--- config.mk ---
export PLATFORM = asap7
export DESIGN_NAME = uart_rx
export DESIGN_NICKNAME = d
export VERILOG_FILES = /design/src/rtl/uart_pkg.sv /design/src/rtl/uart_rx_sync.sv /design/src/rtl/uart_rx.sv
export SDC_FILE = /design/constraint.sdc
export NUM_CORES = 1
export LEC_CHECK = 0
export ABC_AREA = 1
export BUFFER_PORTS_ARGS = -buffer_cell BUFx2_ASAP7_75t_R
export CAP_MARGIN = 20
export CORE_MARGIN = 1.2
export CORE_UTILIZATION = 59
export CORNER = TC
export CTS_CLUSTER_SIZE = 8
export DETAILED_ROUTE_END_ITERATION = 16
export PLACE_DENSITY = 0.78
export SLEW_MARGIN = 20
export SYNTH_ARGS = -nofsm -noshare
export SYNTH_HDL_FRONTEND = slang
export SYNTH_SLANG_ARGS = --single-unit
--- constraint.sdc ---
# times in ps, capacitances in fF
create_clock -name clk -period 402 [get_ports clk]
set_clock_uncertainty 20 [all_clocks]
set_input_delay 20.1 -clock clk [delete_from_list [all_inputs] [get_ports clk]]
set_output_delay 20.1 -clock clk [all_outputs]
set_load 2 [all_outputs]
--- src/rtl/uart_pkg.sv ---
// uart_pkg: shared UART parity encodings, receiver state enum and parity helpers.
package uart_pkg;

    localparam int DATA_BITS = 8;

    localparam logic [1:0] PAR_NONE        = 2'b00;
    localparam logic [1:0] PAR_ODD         = 2'b01;
    localparam logic [1:0] PAR_EVEN        = 2'b10;
    localparam logic [1:0] PAR_ODD_NOFRAME = 2'b11;

    typedef enum logic [2:0] {
        IDLE,
        START,
        DATA,
        PARITY,
        STOP,
        WAIT_HIGH
    } rx_state_t;

    function automatic logic has_parity(input logic [1:0] cfg);
        return (cfg == PAR_ODD) || (cfg == PAR_EVEN);
    endfunction

    // Parity bit that makes the frame's total ones count match the configured sense.
    function automatic logic parity_bit(input logic [1:0] cfg, input logic [DATA_BITS-1:0] d);
        return (cfg == PAR_ODD) ? ~^d : ^d;
    endfunction

endpackage

--- src/rtl/uart_rx_sync.sv ---
// uart_rx_sync: 2-flop synchronizer for an asynchronous input that idles high.
module uart_rx_sync (
    input  logic clk,
    input  logic rst,
    input  logic d,
    output logic q
);

    logic meta;

    always_ff @(posedge clk) begin
        if (rst)
            {q, meta} <= 2'b11;
        else
            {q, meta} <= {meta, d};
    end

endmodule

--- src/rtl/uart_rx.sv ---
// uart_rx: 8N1/8P1 UART receiver sampling at bit centre, with parity and framing status.
module uart_rx
    import uart_pkg::*;
#(
    parameter int CLKS_PER_BIT = 16,
    parameter int DATA_BITS    = uart_pkg::DATA_BITS
) (
    input  logic                 clk,
    input  logic                 rst,
    input  logic                 rx_in,
    input  logic [1:0]           parity_type,
    output logic [DATA_BITS-1:0] data_out,
    output logic                 data_valid,
    output logic                 parity_err,
    output logic                 frame_err,
    output logic                 busy
);

    localparam int             CW   = $clog2(CLKS_PER_BIT);
    localparam logic [CW-1:0]  HALF = CW'(CLKS_PER_BIT / 2 - 1);
    localparam logic [CW-1:0]  FULL = CW'(CLKS_PER_BIT - 1);
    localparam logic [2:0]     LAST = 3'(DATA_BITS - 1);

    logic                 rx_s;
    rx_state_t            state, state_n;
    logic [CW-1:0]        clk_cnt;
    logic [2:0]           bit_cnt;
    logic [1:0]           cfg;
    logic [DATA_BITS-1:0] shreg;
    logic                 par_bad;
    logic                 tick;

    uart_rx_sync u_sync (
        .clk (clk),
        .rst (rst),
        .d   (rx_in),
        .q   (rx_s)
    );

    always_ff @(posedge clk) begin
        if (rst)
            state <= IDLE;
        else
            state <= state_n;
    end

    // The start bit is checked half a bit in; every later sample is a full bit apart.
    always_comb begin
        tick    = (state == START) ? (clk_cnt == HALF)
                                   : (state inside {DATA, PARITY, STOP}) && (clk_cnt == FULL);
        state_n = state;
        case (state)
            IDLE:      state_n = rx_s ? IDLE : START;
            START:     if (tick) state_n = rx_s ? IDLE : DATA;
            DATA:      if (tick && bit_cnt == LAST) state_n = has_parity(cfg) ? PARITY : STOP;
            PARITY:    if (tick) state_n = STOP;
            STOP:      if (tick) state_n = rx_s ? IDLE : WAIT_HIGH;
            WAIT_HIGH: if (rx_s) state_n = IDLE;
            default:   state_n = IDLE;
        endcase
    end

    always_ff @(posedge clk) begin
        if (rst) begin
            clk_cnt    <= '0;
            bit_cnt    <= '0;
            cfg        <= PAR_NONE;
            shreg      <= '0;
            par_bad    <= 1'b0;
            data_out   <= '0;
            data_valid <= 1'b0;
            parity_err <= 1'b0;
            frame_err  <= 1'b0;
        end else begin
            data_valid <= 1'b0;
            clk_cnt    <= (state == IDLE || tick) ? '0 : clk_cnt + 1'b1;
            if (state == IDLE) begin
                bit_cnt <= '0;
                if (!rx_s)
                    cfg <= parity_type;
            end
            if (tick && state == DATA) begin
                shreg   <= {rx_s, shreg[DATA_BITS-1:1]};
                bit_cnt <= bit_cnt + 1'b1;
            end
            if (tick && state == PARITY)
                par_bad <= rx_s != parity_bit(cfg, shreg);
            if (tick && state == STOP) begin
                data_out   <= shreg;
                data_valid <= 1'b1;
                parity_err <= par_bad && has_parity(cfg);
                frame_err  <= !rx_s;
            end
        end
    end

    assign busy = (state != IDLE);

endmodule

### Word level (Yosys, flattened, before mapping)

Cells that the tools add are included.

* register bits after elaboration: 34
* input bits: 5
* word-level logic and storage cells: 64
* output and inout port bits: 12

* muxes and demuxes: 15
* bitwise operators: 1
* equal/unequal tests: 16
* reductions and logical operators: 18
* add/subtract/negate cells: 2

Operators by type and width (count)
* 3-bit two-way mux: 9
* 3-bit one-hot mux with 6 select lines: 1
* 3-bit equality test, second input constant: 3
* 2-bit != test, second input constant: 4
* 8-bit XNOR reduction: 1
* 8-bit parity: 1
* 3-bit by 2-bit equality test with 1-bit output, second input constant: 2
* 1-bit logical AND: 6
* 3-bit nonzero test: 2
* 5-bit AND reduction: 1
* 4-bit by 1-bit adder with 4-bit output, second input constant: 1
* 4-bit by 3-bit equality test with 1-bit output, second input constant: 1
* 4-bit equality test, second input constant: 1
* 1-bit two-way mux: 4
* 3-bit by 1-bit adder with 3-bit output, second input constant: 1
* 3-bit by 1-bit equality test with 1-bit output, second input constant: 1
* 3-bit logical NOT: 1
* 2-bit by 1-bit equality test with 1-bit output, second input constant: 1
* 2-bit equality test, second input constant: 1
* 1-bit logical OR: 2
* 2-bit two-way mux: 1
* 2-bit by 1-bit != test with 1-bit output, second input constant: 1
* 2-bit AND reduction: 1
* 2-bit nonzero test: 1
* 4 further kinds: 4

### Longest topological paths before layout

Gate-level depths: netlist of run 1.

* depth after elaboration: 7
* depth in mapped cells: 10
* gate-level depth less buffers: 8

### Hierarchy

From an unflattened synthesis of run 1, not the netlist that was laid out.

* cells, all modules: 206
* area, all modules: 26.681 um^2

Modules (own cells, without submodules)
* uart_rx: instances 1, area an instance 25.661 um^2, cells each 199, seq. area each 9.331 um^2
* uart_rx_sync: instances 1, area an instance 1.021 um^2, cells each 7, seq. area each 0.583 um^2

### Worst setup path before layout of run 1

OpenSTA, ideal clock, no wires.

* path type: register to register
* start: reg state[2]
* end: reg data_out[3]
* stages on the path, launching flop included: 9
* arrival: 251.2 ps
* setup slack: 112.9 ps
* data required time: 364.1 ps
* path buffers: 1
* setup time: 17.9 ps
* period minus slack after synthesis: 289.1 ps
* cell sequence: DFFHQNx1 > INVx2 > NAND3x1 > AOI21x1 > NOR2x1 > NOR2x1 > BUFx6f > AOI21x1 > OA21x2

* word-level cells in the longest chain between the ends: 5

RTL lines
* start, declared: RTL line uart_rx.sv:25 `rx_state_t state, state_n;`
* start signal, assigned: RTL line uart_rx.sv:44 `state <= state_n;`
* 3-bit by 2-bit equality test with 1-bit output or 3-bit equality test (tied branches): RTL line uart_rx.sv:50, uart_rx.sv:88
* 3-bit nonzero test: RTL line uart_rx.sv:50 `: (state inside {DATA, PARITY, STOP}) && (clk_cnt == FULL);`
* 1-bit logical AND: RTL line uart_rx.sv:50
* 1-bit two-way mux: RTL line uart_rx.sv:49 `tick = (state == START) ? (clk_cnt == HALF)`
* 1-bit logical AND (*): RTL line uart_rx.sv:88 `if (tick && state == STOP) begin`
* end signal, assigned: RTL line uart_rx.sv:89 `data_out <= shreg;`
* end, declared: RTL line uart_rx.sv:12 `output logic [DATA_BITS-1:0] data_out,`

Every way passes the cells marked *; elsewhere a longest branch is shown, timed or not.
A chain may end at the register's enable or synchronous reset.

### Worst setup path in the final report of run 1

* start: reg state[2]
* end: reg data_out[7]

Same word-level chain as after synthesis.

==> impl_metrics.env, run 1 <==
export IMPL_grt_max_degree=24
export IMPL_layout_drive_gt1_share=0.365
export IMPL_syn_avg_cell_area_um2=0.130
export IMPL_synthMostInstantiatedCell="DFFHQNx1"
export IMPL_critPathMaxStageDelay_ps=90
export IMPL_grt_pass1_wl_um=665
export IMPL_ios=17
export IMPL_synth_net_count=208
export IMPL_synth_compound_area_share=0.261
export IMPL_clkTransAtPathRegs_ps=34
export IMPL_core_um2=43.0
export IMPL_slew_violations=0
export IMPL_wire_per_inst_um=1.36
export IMPL_status="completed"
export IMPL_critPathCaptureType="flop"
export IMPL_globalplace_congestion=0.504
export IMPL_synth_simple_gate_area_share=0.203
export IMPL_rsz0062_at_grt="false"
export IMPL_drv_cap=0
export IMPL_worst_path_max_fanout=20
export IMPL_p_seq_frac=0.508
export IMPL_crit_path_top_delay_cell="DFFHQNx1"
export IMPL_via_per_inst=5.85
export IMPL_clock_latency_ps=52
export IMPL_htreeDepth=2
export IMPL_power_density_nw_per_um2=6620
export IMPL_io_buffers=16
export IMPL_hold_path_startpoint="rst"
export IMPL_setup_viol=0
export IMPL_dr_wl_m4_um=33
export IMPL_syn_area_um2=26.4
export IMPL_cts_buffer_depth=2
export IMPL_m3_length_um=184
export IMPL_synth_warnings=1
export IMPL_die_width_um=9.09
export IMPL_synthCells=203
export IMPL_seq_area_frac_synth=0.375
export IMPL_rows=24
export IMPL_cp_required_ps=423
export IMPL_die_h_um=9.09
export IMPL_synth_comb_area_leader="compound AO/OA/AOI/OAI gates"
export IMPL_synth_top_area_frac=0.375
export IMPL_ys_flop_type="DFFHQNx1"
export IMPL_synth_adder_area_share=0
export IMPL_vias=1626
export IMPL_synth_top_cell_by_area="DFFHQNx1"
export IMPL_switching_share=0.210
export IMPL_ir_worst_vdd_mv=2.01
export IMPL_cts_root_buf="BUFx2"
export IMPL_p_leak_nw=28.5
export IMPL_cts_tree="done"
export IMPL_yosys_cell_types_count=28
export IMPL_setup_tns_ps=0
export IMPL_min_path_type="input pin to flop"
export IMPL_cts_buffers=5
export IMPL_holdBufCountCts=8
export IMPL_clkPwrFrac=0.435
export IMPL_first_pass_iters=2
export IMPL_holdPathStages=4
export IMPL_ant_nets=0
export IMPL_synth_common_cells="DFFHQNx1, INVx1, AOI21x1"
export IMPL_startpoint_type="flop"
export IMPL_ff2ff_setup_slack_ps=76
export IMPL_reg2reg_depth=8
export IMPL_min_period_ps=326
export IMPL_yosys_register_bits=34
export IMPL_internal_power_mw=0.157
export IMPL_fin_nets=234
export IMPL_drc=0
export IMPL_antenna_cells=0
export IMPL_timing_slew_headroom=0.699
export IMPL_synth_xor_area_share=0.0607
export IMPL_switchingPower_mw=0.0419
export IMPL_worst_setup_path_type="flop to flop"
export IMPL_wl_m2_um=152
export IMPL_fmax_mhz=3070
export IMPL_first_global_vias=1595
export IMPL_drt_wl_total_um=377
export IMPL_area_growth_pct=13.8
export IMPL_ctsResizeCount=0
export IMPL_die_area_um2=82.7
export IMPL_dp_hpwl_um=290
export IMPL_worstReg2RegEnd="data_out[7]"
export IMPL_globalRouteOverflowTotal=0
export IMPL_crit_chain="INVx2, NAND3x1, AOI21x1, NOR2x1, NOR2x1, BUFx3, AOI21x1, OA21x2"
export IMPL_critPathArrivalTime_ps=347
export IMPL_async_flop_share=0
export IMPL_final_util=0.699
export IMPL_hold_viol=0
export IMPL_drt_iter0_drc=9
export IMPL_clock_sinks=34
export IMPL_whs_endpoint="u_sync.q"
export IMPL_timing_rr_start="state[2]"
export IMPL_postCtsSetupBuffers=0
export IMPL_grtUsageTotal=0.0639
export IMPL_synth_area_leaders="DFFHQNx1, AOI21x1, OA21x2"
export IMPL_period_share=0.811
export IMPL_combPwrFrac=0.057
export IMPL_tightest_slew_ps=96.5
export IMPL_start_util=0.614
-- critical path, delay by kind of cell, from the launching register on --
family / cells / cell delay, ps
DFF: 1 / 90
buffers and inverters: 2 / 69
AOI/OAI and AO/OA: 3 / 66
and+or+nand+nor: 3 / 65
-- layout make-up --
cell class	instances	area [um^2]
Tap cell	48	1.40
Fill cell	242	13.0
Inverter	38	1.84
Multi-Input combinational cell	124	13.9
Timing Repair Buffer	26	1.92
Sequential cell	34	9.91
Clock buffer	8	1.12
-- state kept, by name, indices dropped and copies added, names as in the netlist --
| name | flops |
|---|---|
| u_sync.q | 1 |
| state | 3 |
| shreg | 8 |
| clk_cnt | 4 |
| cfg | 2 |
| parity_err | 1 |
| data_out | 8 |
| par_bad | 1 |
| u_sync.meta | 1 |
| bit_cnt | 3 |
| frame_err | 1 |
| data_valid | 1 |
-- layer usage --
metal | global-route usage | part of all wire | vias up
M7 | 0 | 0 | -
M4 | 0.0303 | 0.088 | 11
M3 | 0.129 | 0.49 | 44
M2 | 0.135 | 0.40 | 876
M5 | 0.0155 | 0.019 | 0
M1 | - | - | 695
M6 | 0 | 0 | 0
-- power by group through the flow --
stage | clock network [mW] | logic (mW) | registers (mW)
finish | 0.0867 | 0.0113 | 0.101
global route | 0.0905 | 0.0120 | 0.101
CTS | 0.0880 | 0.0114 | 0.101
detailed placement | 0 | 0.0101 | 0.106
global placement | 0 | 0.00994 | 0.106
floorplan | 0 | 0.00895 | 0.105
-- kinds of logic after synthesis --
family	Yosys count
simple gates	53
xor+xnor	10
buf+inv	45
compound gates	61
flops	34
-- worst max-delay path by stage --
stage | end | from | slack [ps]
6_report | data_out[7] | state[2] | 76
5_1_grt | data_out[2] | state[2] | 65
2_1_floorplan | data_out[3] | state[2] | 113
3_5_place_dp | data_out[0] | state[2] | 79
3_3_place_gp | data_out[6] | state[2] | 85
4_1_cts | data_out[0] | state[2] | 78
-- stage by stage --
stage | worst slack, ps | instance area [um^2] | hold slack, ps | instances | power [mW]
floorplan | 113 | 26.4 | 10.2 | 203 | 0.114
global route | 65.1 | 30.1 | 0.428 | 278 | 0.204
global placement | 85.3 | 28.4 | 26.2 | 262 | 0.116
detailed placement | 78.9 | 28.4 | 27.2 | 262 | 0.116
finish | 75.9 | 30.1 | 1.64 | 278 | 0.199
CTS | 77.8 | 30.1 | 0.0614 | 278 | 0.201
-- layout by cell type (no fill, tap or decap), types with 4 or more instances in the layout --
cell type / netlist / routed
AND2x2: 4 / 4
AND3x1: 4 / 4
AOI21x1: 25 / 25
BUFx2: 1 / 29
DFFHQNx1: 34 / 34
INVx1: 32 / 32
NAND2x1: 16 / 16
NAND2x2: 4 / 4
NAND3x1: 5 / 5
NOR2x1: 16 / 16
OA21x2: 20 / 20
OAI21x1: 6 / 6
XOR2x2: 10 / 10
Power figures use the tool's default switching activity.
==> run 2, diff against run 1 <==
--- a/config.mk
+++ b/config.mk
@@ -9,11 +9,11 @@
 export BUFFER_PORTS_ARGS = -buffer_cell BUFx2_ASAP7_75t_R
 export CAP_MARGIN = 20
 export CORE_MARGIN = 1.2
-export CORE_UTILIZATION = 59
+export CORE_UTILIZATION = 53
 export CORNER = TC
 export CTS_CLUSTER_SIZE = 8
 export DETAILED_ROUTE_END_ITERATION = 16
-export PLACE_DENSITY = 0.78
+export PLACE_DENSITY = 0.74
 export SLEW_MARGIN = 20
 export SYNTH_ARGS = -nofsm -noshare
 export SYNTH_HDL_FRONTEND = slang
==> constraint.sdc (replaced) <==
# times in ps, capacitances in fF
create_clock -name clk -period 290 [get_ports clk]
set_clock_uncertainty 20 [all_clocks]
set_input_delay 14.5 -clock clk [delete_from_list [all_inputs] [get_ports clk]]
set_output_delay 14.5 -clock clk [all_outputs]
set_load 2 [all_outputs]
==> impl_metrics.env, run 2 (same netlist as run 1, synthesis figures left out) <==
export IMPL_grt_max_degree=24
export IMPL_die_h_um=9.46
export IMPL_mostFrequentLayoutCells="DFFHQNx1, INVx1, BUFx2"
export IMPL_reg_top3="data_out: 8 flops, shreg: 8 flops, clk_cnt: 4 flops"
export IMPL_dp_hpwl_um=304
export IMPL_ios=17
export IMPL_wire_per_inst_um=1.46
export IMPL_fin_nets=245
export IMPL_via_per_inst=5.95
export IMPL_placed_cells=271
export IMPL_rsz0062_at_grt="false"
export IMPL_cts_root_buf="BUFx2"
export IMPL_tightest_slew_ps=94.9
export IMPL_dpl_cell_area_um2=29.2
export IMPL_holdPathStages=4
export IMPL_fillers=257
export IMPL_first_pass_iters=4
export IMPL_grt_pass1_wl_um=710
export IMPL_core_um2=47.4
export IMPL_antenna_cells=0
export IMPL_die_area_um2=89.5
export IMPL_status="completed"
export IMPL_p_leak_nw=30.5
export IMPL_start_util=0.558
export IMPL_period_share=0.977
export IMPL_htreeDepth=2
export IMPL_ant_nets=0
export IMPL_slew_violations=0
export IMPL_drt_iter0_drc=30
export IMPL_mostFrequentLayoutCell="DFFHQNx1"
export IMPL_ff2ff_setup_slack_ps=7
export IMPL_die_width_um=9.46
export IMPL_power_density_nw_per_um2=7880
export IMPL_timing_rr_start="state[0]"
export IMPL_reg2reg_depth=7
export IMPL_cts_buffers=5
export IMPL_timing_slew_headroom=0.703
export IMPL_cts_buffer_depth=2
export IMPL_crit_path_end="data_out[2]"
export IMPL_first_global_vias=1641
export IMPL_worst_path_max_fanout=20
export IMPL_drt_wl_total_um=424
export IMPL_clkTransAtPathRegs_ps=32
export IMPL_setup_worst_path_start="state[0]"
export IMPL_vias=1731
export IMPL_clock_latency_ps=51
export IMPL_min_period_ps=283
export IMPL_cts_tree="done"
export IMPL_fmax_mhz=3530
export IMPL_hold_viol=0
export IMPL_clock_sinks=34
export IMPL_critPathCaptureType="flop"
export IMPL_area_growth_pct=17.0
export IMPL_startpoint_type="flop"
export IMPL_globalRouteOverflowTotal=0
export IMPL_io_buffers=16
export IMPL_worst_setup_path_type="flop to flop"
export IMPL_stdcell_count=291
export IMPL_setup_viol=0
export IMPL_layout_drive_gt1_share=0.398
export IMPL_rows=25
export IMPL_fin_ws_ps=6.73
export IMPL_globalplace_congestion=0.527
export IMPL_stdcell_area_um2=30.9
export IMPL_critPathMaxStageDelay_ps=75
export IMPL_drv_cap=0
export IMPL_min_path_type="input pin to flop"
export IMPL_worstReg2RegEnd="data_out[2]"
export IMPL_grtUsageTotal=0.0628
export IMPL_dp_slack_ps=-2.27
export IMPL_ir_worst_vdd_mv=2.23
export IMPL_crit_path_top_delay_cell="DFFHQNx1"
export IMPL_drc=0
export IMPL_cp_required_ps=310
export IMPL_critPathArrivalTime_ps=303
export IMPL_crit_chain="NAND3x1, AOI21x1, NOR2x1, NOR2x1, BUFx6f, AOI21x1, OA21x2"
run 2: cell types whose count changed in the layout (fill, tap and decap cells not counted):
cell | before | now
BUFx6f | 0 | 2
BUFx24 | 1 | 0
NAND2x2 | 4 | 5
BUFx3 | 2 | 11
DFFHQNx2 | 0 | 1
DFFHQNx1 | 34 | 33
run 2: worst min-delay path by stage:
stage               start     endpoint  slack, ps
CTS                   rst     u_sync.q       0.09
global route          rst     u_sync.q        0.3
detailed placement  rx_in  u_sync.meta         21
finish                rst     u_sync.q          1
global placement    rx_in  u_sync.meta         21
floorplan           rx_in  u_sync.meta          5
run 2: repair_timing:
action | 4_1_cts | 5_1_grt
gates cloned | 1 | 0
pin swaps | 1 | 2
setup buffers | 0 | 3
endpoints found under the setup margin | 8 | 11
hold buffers | 8 | 0
hold endpoints to repair | 10 | 0
resized for setup | 1 | 2
run 2: area by class of cell:
type	count	area (um^2)	share of cell area
Inverter	38	1.84	0.0594
Multi-Input combinational cell	125	14.0	0.453
Timing Repair Buffer	36	2.93	0.0947
Sequential cell	34	9.93	0.321
Tap cell	50	1.46	0.0471
Clock buffer	8	0.758	0.0245
run 2: stage by stage:
stage	TNS, ps	utilization	hold WS [ps]	total power [mW]
after floorplan	0	-	4.62	0.159
after global placement	-3.73	0.615	21.2	0.161
after detailed placement	-13.0	0.615	21.3	0.161
after CTS	0	0.647	0.0910	0.244
after global routing	0	0.653	0.311	0.249
final	0	0.653	1.25	0.244
run 2: power by group:
group          switching [mW]  internal (mW)  total, mW
clock network          0.0453         0.0415     0.0869
registers             0.00129          0.139      0.140
logic                 0.00908        0.00786     0.0170
run 2: layer usage:
metal | global-route usage | part of all wire | wire length [um] | vias up
M2 | 0.128 | 0.37 | 158 | 921
M4 | 0.0234 | 0.071 | 30 | 17
M5 | 0.0206 | 0.035 | 15 | 0
M1 | - | - | - | 718
M7 | 0 | 0 | 0 | -
M3 | 0.132 | 0.52 | 220 | 75
M6 | 0 | 0 | 0 | 0
run 2: critical path, delay by kind of cell, from the launching register on:
kind | cells | cell delay [ps]
simple gates | 3 | 76
compound gates | 3 | 64
flops | 1 | 75
buf+inv | 1 | 28
==> run 3, diff against run 2 <==
--- a/config.mk
+++ b/config.mk
@@ -9,11 +9,11 @@
 export BUFFER_PORTS_ARGS = -buffer_cell BUFx2_ASAP7_75t_R
 export CAP_MARGIN = 20
 export CORE_MARGIN = 1.2
-export CORE_UTILIZATION = 53
+export CORE_UTILIZATION = 59
 export CORNER = TC
 export CTS_CLUSTER_SIZE = 8
 export DETAILED_ROUTE_END_ITERATION = 16
-export PLACE_DENSITY = 0.74
+export PLACE_DENSITY = 0.78
 export SLEW_MARGIN = 20
 export SYNTH_ARGS = -nofsm -noshare
 export SYNTH_HDL_FRONTEND = slang
==> constraint.sdc (replaced) <==
# times in ps, capacitances in fF
create_clock -name clk -period 297 [get_ports clk]
set_clock_uncertainty 20 [all_clocks]
set_input_delay 14.85 -clock clk [delete_from_list [all_inputs] [get_ports clk]]
set_output_delay 14.85 -clock clk [all_outputs]
set_load 2 [all_outputs]
==> impl_metrics.env, run 3 (same netlist as run 1, synthesis figures left out) <==
export IMPL_fmax_mhz=3490
export IMPL_hold_path_startpoint="parity_type[1]"
export IMPL_dp_slack_ps=-0.291
export IMPL_globalplace_congestion=0.525
export IMPL_fillers=239
export IMPL_grtUsageTotal=0.0678
export IMPL_tightest_slew_ps=96.9
export IMPL_fin_nets=240
export IMPL_ant_nets=0
export IMPL_start_util=0.614
export IMPL_dpl_cell_area_um2=28.8
export IMPL_worst_path_max_fanout=20
export IMPL_ff_latch_area_um2=9.94
export IMPL_dp_hpwl_um=309
export IMPL_crit_chain="INVx2, NAND3x1, AOI21x1, NOR2x1, NOR2x1, BUFx6f, AOI21x1, OA21x2"
export IMPL_min_period_ps=286
export IMPL_period_share=0.965
export IMPL_die_width_um=9.09
export IMPL_antenna_cells=0
export IMPL_globalRouteOverflowTotal=0
export IMPL_clkTransAtPathRegs_ps=32
export IMPL_grt_pass1_wl_um=697
export IMPL_crit_path_top_delay_cell="DFFHQNx2"
export IMPL_drc=0
export IMPL_cts_buffers=5
export IMPL_critPathMaxStageDelay_ps=75
export IMPL_die_area_um2=82.7
export IMPL_timing_slew_headroom=0.697
export IMPL_mostFrequentLayoutCells="INVx1, DFFHQNx1, BUFx2"
export IMPL_fin_hold_ws_ps=6.05
export IMPL_htreeDepth=2
export IMPL_cts_buffer_depth=2
export IMPL_rows=24
export IMPL_path_delay_family="flip-flops"
export IMPL_reg_top3="data_out: 8 flops, shreg: 8 flops, clk_cnt: 4 flops"
export IMPL_setup_worst_path_start="state[2]"
export IMPL_setup_tns_ps=0
export IMPL_cp_required_ps=317
export IMPL_area_growth_pct=14.8
export IMPL_final_util=0.705
export IMPL_io_buffers=16
export IMPL_stdcell_count=283
export IMPL_fin_ws_ps=10.5
export IMPL_worst_setup_path_type="flop to flop"
export IMPL_drt_iter0_drc=13
export IMPL_slew_violations=0
export IMPL_grt_max_degree=24
export IMPL_first_global_vias=1584
export IMPL_layout_drive_gt1_share=0.387
export IMPL_drt_wl_total_um=405
export IMPL_stdcell_area_um2=30.4
export IMPL_drv_cap=0
export IMPL_wire_per_inst_um=1.43
export IMPL_crit_buf_inv=2
export IMPL_vias=1665
export IMPL_clock_sinks=34
export IMPL_multiInputGateArea_um2=13.9
export IMPL_via_per_inst=5.88
export IMPL_setup_viol=0
export IMPL_timing_rr_start="state[2]"
export IMPL_hold_viol=0
export IMPL_rsz0062_at_grt="false"
export IMPL_placed_cells=266
export IMPL_cts_root_buf="BUFx2"
export IMPL_first_pass_iters=4
export IMPL_critPathArrivalTime_ps=307
export IMPL_ios=17
export IMPL_core_um2=43.0
export IMPL_min_path_type="input pin to flop"
export IMPL_cts_tree="done"
export IMPL_clock_latency_ps=51
export IMPL_finalPower_mw=0.242
export IMPL_ir_worst_vdd_mv=1.62
export IMPL_die_h_um=9.09
export IMPL_p_leak_nw=29.4
export IMPL_startpoint_type="flop"
export IMPL_power_density_nw_per_um2=7980
export IMPL_status="completed"
export IMPL_critPathCaptureType="flop"
==> run 3: cell count changes in the layout (fill, tap and decap cells not counted) <==
cell,previous run,this run
BUFx3,11,5
BUFx10,1,2
BUFx2,29,30
BUFx6f,2,1
DFFHQNx1,33,32
DFFHQNx2,1,2
NAND2x2,5,4
==> run 3: report_power, final <==
part           internal [mW]  switching [mW]  leakage, nW
combinational        0.00738         0.00894         20.9
clock                 0.0453          0.0438        0.955
sequential             0.136         0.00137         7.56
==> run 3: path summary, 6_finish.rpt <==
path                            depth (start not counted)  slack [ps]           to
worst max register to register                          8          11  data_out[2]
worst max-delay path                                    8          11  data_out[2]
worst min register to register                          1          24     u_sync.q
worst min-delay path                                    4           6       cfg[1]
==> run 3: layout make-up <==
type / count / share of cell area
clock buffers: 7 / 0.0255
inverters: 38 / 0.0605
multi-input cells: 124 / 0.457
flip-flops and latches: 34 / 0.328
well taps: 48 / 0.0461
repair buffers: 32 / 0.0831
==> run 3: repair_timing <==
action / 4_1_cts / 5_1_grt
hold endpoints to repair: 11 / 0
hold buffers: 9 / 0
setup buffers: 0 / 1
resized for setup: 1 / 2
pin swaps: 0 / 4
setup endpoints to repair: 4 / 17
==> run 3: per-layer routing <==
layer | vias to the layer above | wire length (um) | GRT usage
M1 | 706 | - | -
M2 | 873 | 153 | 0.144
M3 | 73 | 200 | 0.133
M4 | 13 | 41 | 0.0308
M5 | 0 | 9 | 0.0209
M6 | 0 | 0 | 0
M7 | - | 0 | 0
==> run 3: tightest hold or removal path, delay by kind of cell <==
| family | cells | cell delay [ps] |
|---|---|---|
| buffers and inverters | 3 | 50 |
| AOI/OAI and AO/OA | 1 | 30 |
